## config.mk

```make
export PLATFORM = asap7
export DESIGN_NAME = pipe_stage_skid
export DESIGN_NICKNAME = d
export VERILOG_FILES = /design/src/rtl/pipe_stage_pkg.sv /design/src/rtl/pipe_stage_slot.sv /design/src/rtl/pipe_stage_skid.sv
export SDC_FILE = /design/constraint.sdc
export NUM_CORES = 1
export LEC_CHECK = 0
export ABC_AREA = 1
export BUFFER_PORTS_ARGS = -buffer_cell BUFx2_ASAP7_75t_R
export CAP_MARGIN = 20
export CORE_MARGIN = 1.5
export CORE_UTILIZATION = 47
export CORNER = WC
export CTS_BUF_LIST = BUFx2_ASAP7_75t_R
export DETAILED_ROUTE_END_ITERATION = 10
export MAX_ROUTING_LAYER = M5
export PLACE_DENSITY = 0.74
export SETUP_SLACK_MARGIN = 50.0
export SYNTH_ARGS = -nofsm -noshare
export SYNTH_HDL_FRONTEND = slang
export SYNTH_HIERARCHICAL = 1
export SYNTH_MINIMUM_KEEP_SIZE = 0
export SYNTH_SLANG_ARGS = --single-unit
```

## constraint.sdc

```tcl
# times in ps, capacitances in fF
create_clock -name clk -period 650 [get_ports clk]
set_input_delay 32.5 -clock clk [delete_from_list [all_inputs] [get_ports clk]]
set_output_delay 32.5 -clock clk [all_outputs]
set_load 1 [all_outputs]
```

## src/rtl/pipe_stage_pkg.sv

```systemverilog
// rtl/pipe_stage_pkg.sv - shared types and constants for the skid-buffered pipeline stage
package pipe_stage_pkg;

    typedef enum logic [1:0] {
        ST_EMPTY = 2'd0,
        ST_ONE   = 2'd1,
        ST_TWO   = 2'd2
    } state_t;

    localparam int DEF_CTRL_W   = 9;
    localparam int DEF_DATA_W   = 106;
    localparam int DEF_SIGN_IDX = 31;

    localparam int              CNT_W   = 16;
    localparam logic [CNT_W-1:0] CNT_SAT = 16'hFFFF;

    function automatic logic [CNT_W-1:0] sat_inc(input logic [CNT_W-1:0] v);
        return (v == CNT_SAT) ? v : v + 1'b1;
    endfunction

endpackage

```

## src/rtl/pipe_stage_slot.sv

```systemverilog
// rtl/pipe_stage_slot.sv - one storage entry (valid, ctrl, data, neg); clear_ctrl squashes ctrl/valid and keeps data
module pipe_stage_slot
    import pipe_stage_pkg::*;
#(
    parameter int CTRL_W   = DEF_CTRL_W,
    parameter int DATA_W   = DEF_DATA_W
) (
    input  logic              clk,
    input  logic              rst,
    input  logic              load,
    input  logic              clear_ctrl,
    input  logic              ld_valid,
    input  logic [CTRL_W-1:0] ld_ctrl,
    input  logic [DATA_W-1:0] ld_data,
    input  logic              ld_neg,
    output logic              o_valid,
    output logic [CTRL_W-1:0] o_ctrl,
    output logic [DATA_W-1:0] o_data,
    output logic              o_neg
);

    logic              r_valid;
    logic [CTRL_W-1:0] r_ctrl;
    logic [DATA_W-1:0] r_data;
    logic              r_neg;

    always_ff @(posedge clk) begin
        if (rst) begin
            r_valid <= 1'b0;
            r_ctrl  <= '0;
            r_data  <= '0;
            r_neg   <= 1'b0;
        end else if (clear_ctrl) begin
            r_valid <= 1'b0;
            r_ctrl  <= '0;
            r_neg   <= 1'b0;
        end else if (load) begin
            r_valid <= ld_valid;
            r_ctrl  <= ld_ctrl;
            r_data  <= ld_data;
            r_neg   <= ld_neg;
        end
    end

    assign o_valid = r_valid;
    assign o_ctrl  = r_ctrl;
    assign o_data  = r_data;
    assign o_neg   = r_neg;

endmodule

```

## src/rtl/pipe_stage_skid.sv

```systemverilog
// rtl/pipe_stage_skid.sv - valid/ready pipeline stage with 2-entry skid buffer; PIPE_STAGE_STATS_EN adds stall/bubble counters
module pipe_stage_skid
    import pipe_stage_pkg::*;
#(
    parameter int CTRL_W   = DEF_CTRL_W,
    parameter int DATA_W   = DEF_DATA_W,
    parameter int SIGN_IDX = DEF_SIGN_IDX
) (
    input  logic              clk,
    input  logic              rst,
    input  logic              flush,
    input  logic              in_valid,
    output logic              in_ready,
    input  logic [CTRL_W-1:0] in_ctrl,
    input  logic [DATA_W-1:0] in_data,
    output logic              out_valid,
    input  logic              out_ready,
    output logic [CTRL_W-1:0] out_ctrl,
    output logic [DATA_W-1:0] out_data,
    output logic              out_neg,
    output logic [CNT_W-1:0]  stall_cnt,
    output logic [CNT_W-1:0]  bubble_cnt
);

    state_t r_state, w_state_next;
    logic   r_in_ready;

    logic              w_enq, w_deq;
    logic              w_main_load, w_main_clr, w_main_from_skid;
    logic              w_skid_load, w_skid_clr;
    logic              w_main_valid, w_main_neg;
    logic [CTRL_W-1:0] w_main_ctrl;
    logic              w_skid_valid, w_skid_neg;
    logic [CTRL_W-1:0] w_skid_ctrl;
    logic [DATA_W-1:0] w_skid_data;

    // Handshake decisions depend only on valid/ready, so X data cannot reach state.
    assign w_enq = in_valid && r_in_ready;
    assign w_deq = w_main_valid && out_ready;

    always_ff @(posedge clk) begin
        if (rst) begin
            r_state    <= ST_EMPTY;
            r_in_ready <= 1'b1;
        end else begin
            r_state    <= w_state_next;
            r_in_ready <= (w_state_next != ST_TWO);
        end
    end

    always_comb begin
        w_state_next     = r_state;
        w_main_load      = 1'b0;
        w_main_clr       = 1'b0;
        w_main_from_skid = 1'b0;
        w_skid_load      = 1'b0;
        w_skid_clr       = 1'b0;
        if (flush) begin
            w_state_next = ST_EMPTY;
            w_main_clr   = 1'b1;
            w_skid_clr   = 1'b1;
        end else begin
            case (r_state)
                ST_EMPTY: begin
                    if (w_enq) begin
                        w_main_load  = 1'b1;
                        w_state_next = ST_ONE;
                    end
                end
                ST_ONE: begin
                    if (w_enq && w_deq) begin
                        w_main_load  = 1'b1;
                    end else if (w_enq) begin
                        w_skid_load  = 1'b1;
                        w_state_next = ST_TWO;
                    end else if (w_deq) begin
                        w_main_clr   = 1'b1;
                        w_state_next = ST_EMPTY;
                    end
                end
                ST_TWO: begin
                    if (w_deq) begin
                        w_main_load      = 1'b1;
                        w_main_from_skid = 1'b1;
                        w_skid_clr       = 1'b1;
                        w_state_next     = ST_ONE;
                    end
                end
                default: begin
                    w_main_clr   = 1'b1;
                    w_skid_clr   = 1'b1;
                    w_state_next = ST_EMPTY;
                end
            endcase
        end
    end

    pipe_stage_slot #(.CTRL_W(CTRL_W), .DATA_W(DATA_W)) u_main (
        .clk        (clk),
        .rst        (rst),
        .load       (w_main_load),
        .clear_ctrl (w_main_clr),
        .ld_valid   (w_main_from_skid ? w_skid_valid : 1'b1),
        .ld_ctrl    (w_main_from_skid ? w_skid_ctrl  : in_ctrl),
        .ld_data    (w_main_from_skid ? w_skid_data  : in_data),
        .ld_neg     (w_main_from_skid ? w_skid_neg   : in_data[SIGN_IDX]),
        .o_valid    (w_main_valid),
        .o_ctrl     (w_main_ctrl),
        .o_data     (out_data),
        .o_neg      (w_main_neg)
    );

    pipe_stage_slot #(.CTRL_W(CTRL_W), .DATA_W(DATA_W)) u_skid (
        .clk        (clk),
        .rst        (rst),
        .load       (w_skid_load),
        .clear_ctrl (w_skid_clr),
        .ld_valid   (1'b1),
        .ld_ctrl    (in_ctrl),
        .ld_data    (in_data),
        .ld_neg     (in_data[SIGN_IDX]),
        .o_valid    (w_skid_valid),
        .o_ctrl     (w_skid_ctrl),
        .o_data     (w_skid_data),
        .o_neg      (w_skid_neg)
    );

    assign in_ready  = r_in_ready;
    assign out_valid = w_main_valid;
    assign out_ctrl  = w_main_valid ? w_main_ctrl : '0;
    assign out_neg   = w_main_valid & w_main_neg;

`ifdef PIPE_STAGE_STATS_EN
    logic [CNT_W-1:0] r_stall_cnt, r_bubble_cnt;

    always_ff @(posedge clk) begin
        if (rst) begin
            r_stall_cnt  <= '0;
            r_bubble_cnt <= '0;
        end else begin
            if (w_main_valid && !out_ready) r_stall_cnt <= sat_inc(r_stall_cnt);
            if (!w_main_valid)              r_bubble_cnt <= sat_inc(r_bubble_cnt);
        end
    end

    assign stall_cnt  = r_stall_cnt;
    assign bubble_cnt = r_bubble_cnt;
`else
    assign stall_cnt  = '0;
    assign bubble_cnt = '0;
`endif

endmodule

```

==> flow_metrics.env, run 1 <==
export IMPL_die_width_um=24.8
export IMPL_rsz0062_at_grt="no"
export IMPL_cp_required_ps=800
export IMPL_n_antenna_cell=0
export IMPL_critPathMaxFanout=28
export IMPL_clockPowerShare=0.287
export IMPL_hold_viol=0
export IMPL_cts_htree_levels=2
export IMPL_cts_tree="done"
export IMPL_firstDrtPassIters=6
export IMPL_drive_above_1_share=0.402
export IMPL_crit_path_max_incr_delay_ps=119
export IMPL_power_density_nw_per_um2=2480
export IMPL_combPwrFrac=0.227
export IMPL_vias_per_cell=6.53
export IMPL_synth_comb_area_leader="compound AO/OA/AOI/OAI gates"
export IMPL_grt_pass1_wl_mm=8.39
export IMPL_dp_final_hpwl_mm=3.43
export IMPL_seq_power_share=0.487
export IMPL_maxSlewViolCount=0
export IMPL_cts_root_buffer="BUFx2"
export IMPL_stdcell_count=2802
export IMPL_grt_pass1_vias=16800
export IMPL_place_congestion=0.578
export IMPL_path_clk_slew_ps=37
export IMPL_vias=18300
export IMPL_grt_use_total=0.134
export IMPL_nets=2737
export IMPL_drt_total_wl_mm=5.77
export IMPL_fmax_ghz=1.75
export IMPL_slowest_stage="BUFx2"
export IMPL_synthAdderAreaFrac=0
export IMPL_yosys_area_share_simple=0.184
export IMPL_grt_max_degree=71
export IMPL_period_needed_ps=573
export IMPL_synth_area_um2=224
export IMPL_dp_cells=2057
export IMPL_synth_cell_types=23
export IMPL_critPathBufInv=9
export IMPL_drtIter0Drc=261
export IMPL_clock_skew_ps=19.0
export IMPL_ir_worst_vdd_v=0.00153
export IMPL_crit_family="buffers and inverters"
export IMPL_clock_path_buffers=3
export IMPL_maxCapViolCount=0
export IMPL_syn_avg_cell_area_um2=0.127
export IMPL_end_kind="flop"
export IMPL_cts_setup_buffers=0
export IMPL_setup_worst_path_start_class="input port"
export IMPL_status="completed"
export IMPL_internal_power_uw=486
export IMPL_path_cells="BUFx2 > BUFx2 > BUFx8 > BUFx2 > INVx1 > OA21x2 > NAND2x2 > INVx11 > BUFx5 > NAND3x1 > BUFx2 > AOI21x1 > BUFx2"
export IMPL_num_rows=80
export IMPL_netSwitchingPower_uw=231
export IMPL_antenna_left=0
export IMPL_slew_limit_headroom=0.130
export IMPL_tns_ps=0
export IMPL_fin_crit_sh=0.881
export IMPL_numClockSinks=237
export IMPL_start_util=0.476
export IMPL_cts_buffers=46
export IMPL_crit_arrival_ps=722
export IMPL_worstMarginPinSlew_ps=278
export IMPL_clkLatencyLatePin_ps=165
export IMPL_synth_compound_area_frac=0.356
export IMPL_synth_seq_area_share=0.309
export IMPL_io_buffer_count=237
export IMPL_yosysWarnings=34
export IMPL_grt_overflow=0
export IMPL_critical_path_class="in -> reg"
export IMPL_leakage_uw=3.44
export IMPL_avgRoutedWirePerCell_um=2.06
export IMPL_synth_xor_area_share=0
export IMPL_path_common_cell="BUFx2"
export IMPL_synth_cells=1767
export IMPL_io_pins=270
export IMPL_die_area_um2=616
export IMPL_core_area_um2=470
export IMPL_area_growth_pct=29.7
export IMPL_min_path_type="in -> reg"
export IMPL_die_height_um=24.8
export IMPL_swShare=0.321
export IMPL_drc=0
export IMPL_finalSetupViolations=0
export IMPL_ys_ff_latch=237
## cell families (layout without fill, tap and decap cells)
kind of cell	Yosys count	count (layout)
AOI/OAI and AO/OA	683	683
buffers and inverters	554	1398
DFF	237	237
other	2	33
and+or+nand+nor	291	291
## metal layers
metal | wire (um) | GRT usage | vias up
M3 | 2900 | 0.211 | 998
M2 | 2130 | 0.233 | 9742
M4 | 516 | 0.0289 | 215
M6 | 0 | - | 0
M5 | 227 | 0.0286 | 0
M7 | 0 | - | -
M1 | - | - | 7334
## sequential cells by signal (all words and copies together) (netlist names)
register        flops
in_ready            1
r_state             2
u_main/o_ctrl       9
u_main/o_data     106
u_main/o_neg        1
u_main/o_valid      1
u_skid/o_ctrl       9
u_skid/o_data     106
u_skid/o_neg        1
u_skid/o_valid      1
## power groups by stage
stage                     sequential (uW)  combinational [uW]  clock (uW)
after global placement                365                 122           0
after detailed placement              365                 123           0
after CTS                             351                 144         208
after global routing                  351                 171         223
after floorplan                       364                97.1           0
final                                 351                 163         206
## repair_timing
| item | CTS | global route |
|---|---|---|
| setup endpoints to repair | 0 | 66 |
| hold buffers | 430 | 240 |
| hold endpoints to repair | 237 | 223 |
## worst reg2reg max path: cells and delay by family, from the launching register on
| kind | cells | stage delay (ps) |
|---|---|---|
| AND/OR/NAND/NOR | 3 | 108 |
| buffers and inverters | 3 | 219 |
| flip-flops | 1 | 118 |
| AO/OA/AOI/OAI | 3 | 89 |
## Yosys cell counts
cell / number / share of area
AOI21x1: 237 / 0.12
INVx6: 4 / 0.0021
DFFHQNx1: 237 / 0.31
NAND2x2: 3 / 0.0020
OR3x1: 2 / 0.00078
BUFx12f: 5 / 0.0059
INVx1: 356 / 0.070
BUFx3: 34 / 0.013
NOR2x1: 4 / 0.0016
NOR2x2: 1 / 0.00065
AND2x2: 12 / 0.0047
AND3x1: 2 / 0.00078
NAND2x1: 53 / 0.021
BUFx2: 116 / 0.038
OA21x2: 1 / 0.00046
BUFx6f: 19 / 0.012
OAI21x1: 445 / 0.23
BUFx4f: 18 / 0.0094
OR2x2: 2 / 0.00078
INVx2: 2 / 0.00052
TIELOx1: 1 / 0.00020
NAND3x1: 212 / 0.15
TIEHIx1: 1 / 0.00020
## cells in the final DEF (no fill, tap or decap), types with 2 or more instances in the layout
| cell type | count |
|---|---|
| BUFx8 | 3 |
| BUFx6f | 21 |
| INVx8 | 2 |
| NAND2x1 | 52 |
| NAND3x1 | 212 |
| DFFHQNx1 | 237 |
| OR3x1 | 2 |
| OR2x2 | 2 |
| AOI21x1 | 237 |
| INVx4 | 4 |
| AND2x2 | 12 |
| INVx11 | 2 |
| TIELOx1 | 32 |
| NOR2x1 | 4 |
| BUFx3 | 14 |
| INVx1 | 356 |
| INVx2 | 15 |
| NAND2x2 | 4 |
| OAI21x1 | 445 |
| BUFx2 | 971 |
| BUFx5 | 8 |
## final timing paths
path                            cells after the start  slack [ps]              start                 to
worst max-delay path                               13          77              flush  u_skid/o_data[83]
worst max register to register                      9          78         r_state[0]  u_main/o_data[78]
worst min register to register                      3          92  u_main/o_data[41]  u_main/o_data[41]
worst min-delay path                                8          19        in_data[68]  u_main/o_data[68]
## area by class of cell
cell class,instances,area [um^2]
Timing Repair inverter,2,0.175
Tie cell,33,1.44
Clock inverter,16,1.01
Sequential cell,237,69.1
Multi-Input combinational cell,974,121
Tap cell,160,4.67
Clock buffer,57,4.16
Inverter,362,16.4
Fill cell,2233,180
Timing Repair Buffer,961,72.5
## per-stage QoR
step           total power [uW]  worst slack [ps]  cell area [um^2]  utilization  hold WS, ps
6_report                    720              77.4               290        0.618         18.9
5_1_grt                     744              53.8               290        0.618        -1.38
4_1_cts                     703              51.1               272        0.580        -93.0
3_5_place_dp                488              82.4               236        0.502         75.4
3_3_place_gp                487              87.1               236        0.502         75.3
2_1_floorplan               462               167               225            -         42.9
Power figures use the tool's default switching activity.
==> inputs of run 2 (changes only) <==
--- a/config.mk
+++ b/config.mk
@@ -8,7 +8,6 @@
 export ABC_AREA = 1
 export BUFFER_PORTS_ARGS = -buffer_cell BUFx2_ASAP7_75t_R
 export CAP_MARGIN = 20
-export CORE_MARGIN = 1.5
 export CORE_UTILIZATION = 47
 export CORNER = WC
 export CTS_BUF_LIST = BUFx2_ASAP7_75t_R
==> flow_metrics.env, run 2 (same netlist as run 1, synthesis figures left out) <==
export IMPL_end_kind="flop"
export IMPL_n_antenna_cell=0
export IMPL_die_area_um2=567
export IMPL_status="completed"
export IMPL_dp_cells=2055
export IMPL_die_width_um=23.8
export IMPL_cts_root_buffer="BUFx2"
export IMPL_vias_per_cell=6.70
export IMPL_dp_final_hpwl_mm=3.27
export IMPL_placed_area_um2=236
export IMPL_busiest_layer="M2"
export IMPL_maxCapViolCount=0
export IMPL_slew_limit_headroom=0.0678
export IMPL_die_height_um=23.8
export IMPL_finalPower_uw=736
export IMPL_grt_pass1_wl_mm=8.37
export IMPL_wl_m3_mm=2.87
export IMPL_fmax_ghz=1.71
export IMPL_grt_max_degree=66
export IMPL_use_m3=0.238
export IMPL_final_cell_mix="BUFx2, OAI21x1, INVx1"
export IMPL_path_clk_slew_ps=42
export IMPL_drtIter0Drc=237
export IMPL_start_util=0.476
export IMPL_m4_length_um=524
export IMPL_crit_arrival_ps=708
export IMPL_io_buffer_count=237
export IMPL_cts_buffers=47
export IMPL_hold_viol=0
export IMPL_ir_worst_vdd_v=0.00120
export IMPL_mostFrequentLayoutCell="BUFx2"
export IMPL_fin_crit_sh=0.900
export IMPL_place_congestion=0.597
export IMPL_cp_required_ps=773
export IMPL_num_rows=80
export IMPL_io_pins=270
export IMPL_avgRoutedWirePerCell_um=2.04
export IMPL_clock_path_buffers=3
export IMPL_drt_total_wl_mm=5.58
export IMPL_grt_use_total=0.148
export IMPL_stdcell_count=2732
export IMPL_nets=2658
export IMPL_antenna_left=0
export IMPL_finalSetupViolations=0
export IMPL_use_m2=0.250
export IMPL_clock_skew_ps=18.2
export IMPL_wl_m2_mm=1.97
export IMPL_numClockSinks=237
export IMPL_maxSlewViolCount=0
export IMPL_area_growth_pct=27.4
export IMPL_grt_pass1_vias=17000
export IMPL_grtUsagem4=0.0342
export IMPL_register_area_um2=69.1
export IMPL_setup_worst_path_start_class="flop"
export IMPL_min_path_type="in -> reg"
export IMPL_critical_path_class="reg -> reg"
export IMPL_tns_ps=0
export IMPL_drive_above_1_share=0.385
export IMPL_cts_tree="done"
export IMPL_power_density_nw_per_um2=2580
export IMPL_hold_slack_ps=19.2
export IMPL_critPathMaxFanout=30
export IMPL_worstMarginPinSlew_ps=298
export IMPL_rsz0062_at_grt="no"
export IMPL_vias=18300
export IMPL_grt_overflow=0
export IMPL_stdcell_area_um2=285
export IMPL_fill_cells=2228
export IMPL_clkLatencyLatePin_ps=164
export IMPL_period_needed_ps=585
export IMPL_core_area_um2=470
export IMPL_cts_htree_levels=2
export IMPL_drc=0
export IMPL_multi_input_area_um2=121
export IMPL_firstDrtPassIters=4
export IMPL_leakage_uw=3.25
==> run 2: cell count changes in the layout (fill, tap and decap cells not counted), moves of 3 or more <==
| cell | before | now |
|---|---|---|
| BUFx3 | 14 | 11 |
| INVx4 | 4 | 0 |
| BUFx2 | 971 | 907 |
| BUFx5 | 8 | 15 |
| BUFx6f | 21 | 14 |
==> run 2: cell type report <==
type | instances | area share
inverters | 362 | 0.0574
clock buffers | 69 | 0.0177
clock inverters | 14 | 0.00287
well taps | 160 | 0.0164
multi-input cells | 974 | 0.424
flip-flops and latches | 237 | 0.243
repair buffers | 883 | 0.234
tie cells | 33 | 0.00507
==> run 2: critical path, stage by stage (launching register included) <==
cell and delay, ps:
DFFHQNx1 115, INVx2 34, NAND2x1 33, NOR2x1 31
AND3x1 76, BUFx10 75, BUFx8 82, NAND3x1 25
BUFx2 39, AOI21x1 17
==> run 2: what timing repair did <==
item	in CTS	in global routing
setup buffers	0	2
setup endpoints to repair	0	56
hold buffers	428	164
endpoints found under the hold margin	237	173
==> run 2: worst paths after layout <==
kind / end / cells past startpoint / slack, ps / start
worst max register to register: u_skid/o_data[65] / 9 / 65 / r_state[0]
worst min register to register: u_main/o_data[100] / 3 / 92 / u_main/o_data[100]
worst max-delay path: u_skid/o_data[65] / 9 / 65 / r_state[0]
worst min-delay path: u_main/o_data[68] / 8 / 19 / in_data[68]
==> run 2: metrics by stage <==
| step | worst slack, ps | util |
|---|---|---|
| after floorplan | 167 | - |
| after global placement | 91.1 | 0.501 |
| after detailed placement | 83.2 | 0.501 |
| after CTS | 55.3 | 0.580 |
| after global routing | 53.1 | 0.606 |
| final | 64.9 | 0.606 |
==> run 2: power by group <==
group	switching (uW)	total [uW]	internal [uW]	leakage (uW)
sequential	1.95	351	348	0.604
clock	135	221	85.7	0.0750
combinational	96.4	164	65.3	2.57
total	234	736	499	3.25
==> run 2: layer usage <==
metal / vias up / part of all wire
M1: 7185 / -
M2: 9863 / 0.35
M3: 1014 / 0.51
M4: 237 / 0.094
M5: 0 / 0.039
M6: 0 / 0
M7: - / 0
==> inputs of run 3 (changes only) <==
--- a/config.mk
+++ b/config.mk
@@ -14,9 +14,11 @@
 export DETAILED_ROUTE_END_ITERATION = 10
 export MAX_ROUTING_LAYER = M5
 export PLACE_DENSITY = 0.74
+export REMOVE_ABC_BUFFERS = 1
 export SETUP_SLACK_MARGIN = 50.0
 export SYNTH_ARGS = -nofsm -noshare
 export SYNTH_HDL_FRONTEND = slang
 export SYNTH_HIERARCHICAL = 1
 export SYNTH_MINIMUM_KEEP_SIZE = 0
 export SYNTH_SLANG_ARGS = --single-unit
+export TNS_END_PERCENT = 1
==> constraint.sdc (replaced) <==
# times in ps, capacitances in fF
create_clock -name clk -period 577 [get_ports clk]
set_input_delay 28.85 -clock clk [delete_from_list [all_inputs] [get_ports clk]]
set_output_delay 28.85 -clock clk [all_outputs]
set_load 1 [all_outputs]
==> flow_metrics.env, run 3 (same netlist as run 1, synthesis figures left out) <==
export IMPL_status="completed"
export IMPL_cts_buffers=45
export IMPL_numClockSinks=237
export IMPL_io_pins=270
export IMPL_place_congestion=0.586
export IMPL_register_area_um2=69.1
export IMPL_clkLatencyLatePin_ps=160
export IMPL_nets=2684
export IMPL_hold_viol=0
export IMPL_grt_pass1_vias=16900
export IMPL_final_cell_mix="BUFx2, OAI21x1, INVx1"
export IMPL_area_growth_pct=28.9
export IMPL_grt_overflow=0
export IMPL_slew_limit_headroom=0.0159
export IMPL_finalSetupViolations=0
export IMPL_start_util=0.476
export IMPL_wl_m2_mm=2.02
export IMPL_cts_root_buffer="BUFx2"
export IMPL_cts_htree_levels=2
export IMPL_io_buffer_count=237
export IMPL_dp_final_hpwl_mm=3.37
export IMPL_cp_required_ps=709
export IMPL_netSwitchingPower_uw=262
export IMPL_drt_total_wl_mm=5.57
export IMPL_drive_above_1_share=0.392
export IMPL_m4_length_um=494
export IMPL_min_path_type="in -> reg"
export IMPL_core_area_um2=470
export IMPL_leakage_uw=3.31
export IMPL_ir_worst_vdd_v=0.00146
export IMPL_avgRoutedWirePerCell_um=2.02
export IMPL_path_clk_slew_ps=41
export IMPL_clock_skew_ps=17.3
export IMPL_end_kind="flop"
export IMPL_firstDrtPassIters=4
export IMPL_fill_cells=2150
export IMPL_fin_crit_sh=0.924
export IMPL_worstMarginPinSlew_ps=315
export IMPL_maxCapViolCount=0
export IMPL_power_density_nw_per_um2=2900
export IMPL_die_height_um=23.8
export IMPL_dp_slack_ps=74.7
export IMPL_grt_use_total=0.146
export IMPL_cts_setup_buffers=0
export IMPL_clockPowerShare=0.298
export IMPL_antenna_left=0
export IMPL_highest_layer="M5"
export IMPL_clock_path_buffers=3
export IMPL_final_util=0.614
export IMPL_period_needed_ps=533
export IMPL_vias=18200
export IMPL_combPwrFrac=0.230
export IMPL_internal_power_uw=571
export IMPL_vias_per_cell=6.61
export IMPL_critPathMaxFanout=46
export IMPL_wl_m3_mm=2.84
export IMPL_num_rows=80
export IMPL_fmax_ghz=1.88
export IMPL_cts_tree="done"
export IMPL_mostFrequentLayoutCell="BUFx2"
export IMPL_drtIter0Drc=232
export IMPL_multi_input_area_um2=121
export IMPL_die_area_um2=567
export IMPL_rsz0062_at_grt="yes"
export IMPL_seq_power_share=0.472
export IMPL_n_antenna_cell=0
export IMPL_maxSlewViolCount=0
export IMPL_drc=0
export IMPL_die_width_um=23.8
export IMPL_critical_path_class="reg -> reg"
export IMPL_swShare=0.313
export IMPL_fin_ws_ps=44.0
export IMPL_grt_max_degree=64
export IMPL_grt_pass1_wl_mm=8.37
export IMPL_setup_worst_path_start_class="flop"
export IMPL_crit_arrival_ps=665
==> run 3: cell count changes in the layout (fill, tap and decap cells not counted) <==
cell / change
BUFx8: -1
BUFx5: -2
INVx4: +1
NAND2x2: +1
BUFx6f: +22
NAND2x1: -1
BUFx3: +2
INVx2: -5
BUFx10: -1
BUFx2: +11
==> run 3: worst paths after layout <==
check / start / end / slack (ps) / cells after the start
worst max-delay path: r_state[0] / u_skid/o_data[64] / 44 / 7
worst min-delay path: in_data[72] / u_skid/o_data[72] / 20 / 7
worst max register to register: r_state[0] / u_skid/o_data[64] / 44 / 7
worst min register to register: u_main/o_data[67] / u_main/o_data[67] / 93 / 3
==> run 3: timing repair <==
action | CTS | global route
hold buffers | 436 | 152
endpoints found under the hold margin | 236 | 189
setup endpoints to repair | 0 | 58
==> run 3: power groups by stage <==
stage | clock, uW | sequential (uW) | combinational (uW)
after floorplan | 0 | 410 | 87.7
after global placement | 0 | 411 | 141
after detailed placement | 0 | 411 | 142
after CTS | 250 | 395 | 176
after global routing | 267 | 395 | 201
final | 249 | 395 | 192
==> run 3: layout make-up <==
cell class	instances	share of cell area
multi-input cells	974	0.419
repair buffers	910	0.243
flip-flops and latches	237	0.240
inverters	362	0.0567
clock buffers	73	0.0185
well taps	160	0.0162
tie cells	33	0.00501
clock inverters	9	0.00182
repair inverters	1	0.000303
==> run 3: per-layer routing <==
layer / GRT usage / up-vias
M4: 0.0316 / 215
M6: - / 0
M1: - / 7238
M5: 0.0235 / 0
M7: - / -
M2: 0.252 / 9798
M3: 0.236 / 975
==> run 3: stage by stage <==
stage | instance area [um^2] | instances | hold slack [ps] | power [uW] | TNS (ps)
finish | 288 | 2759 | 20.4 | 836 | 0
global route | 288 | 2759 | -0.405 | 862 | 0
CTS | 277 | 2606 | -56.9 | 821 | 0
detailed placement | 239 | 2088 | 72.7 | 553 | 0
global placement | 239 | 2088 | 72.3 | 552 | 0
floorplan | 208 | 1606 | 20.2 | 498 | -344641
==> run 3: critical path, cell delays in order (launching register included) <==
cell and delay (ps):
DFFHQNx1 92, BUFx2 49, OA21x2 49, NAND2x1 65, BUFx5 109, OAI21x1 38
AOI21x1 23, BUFx2 40
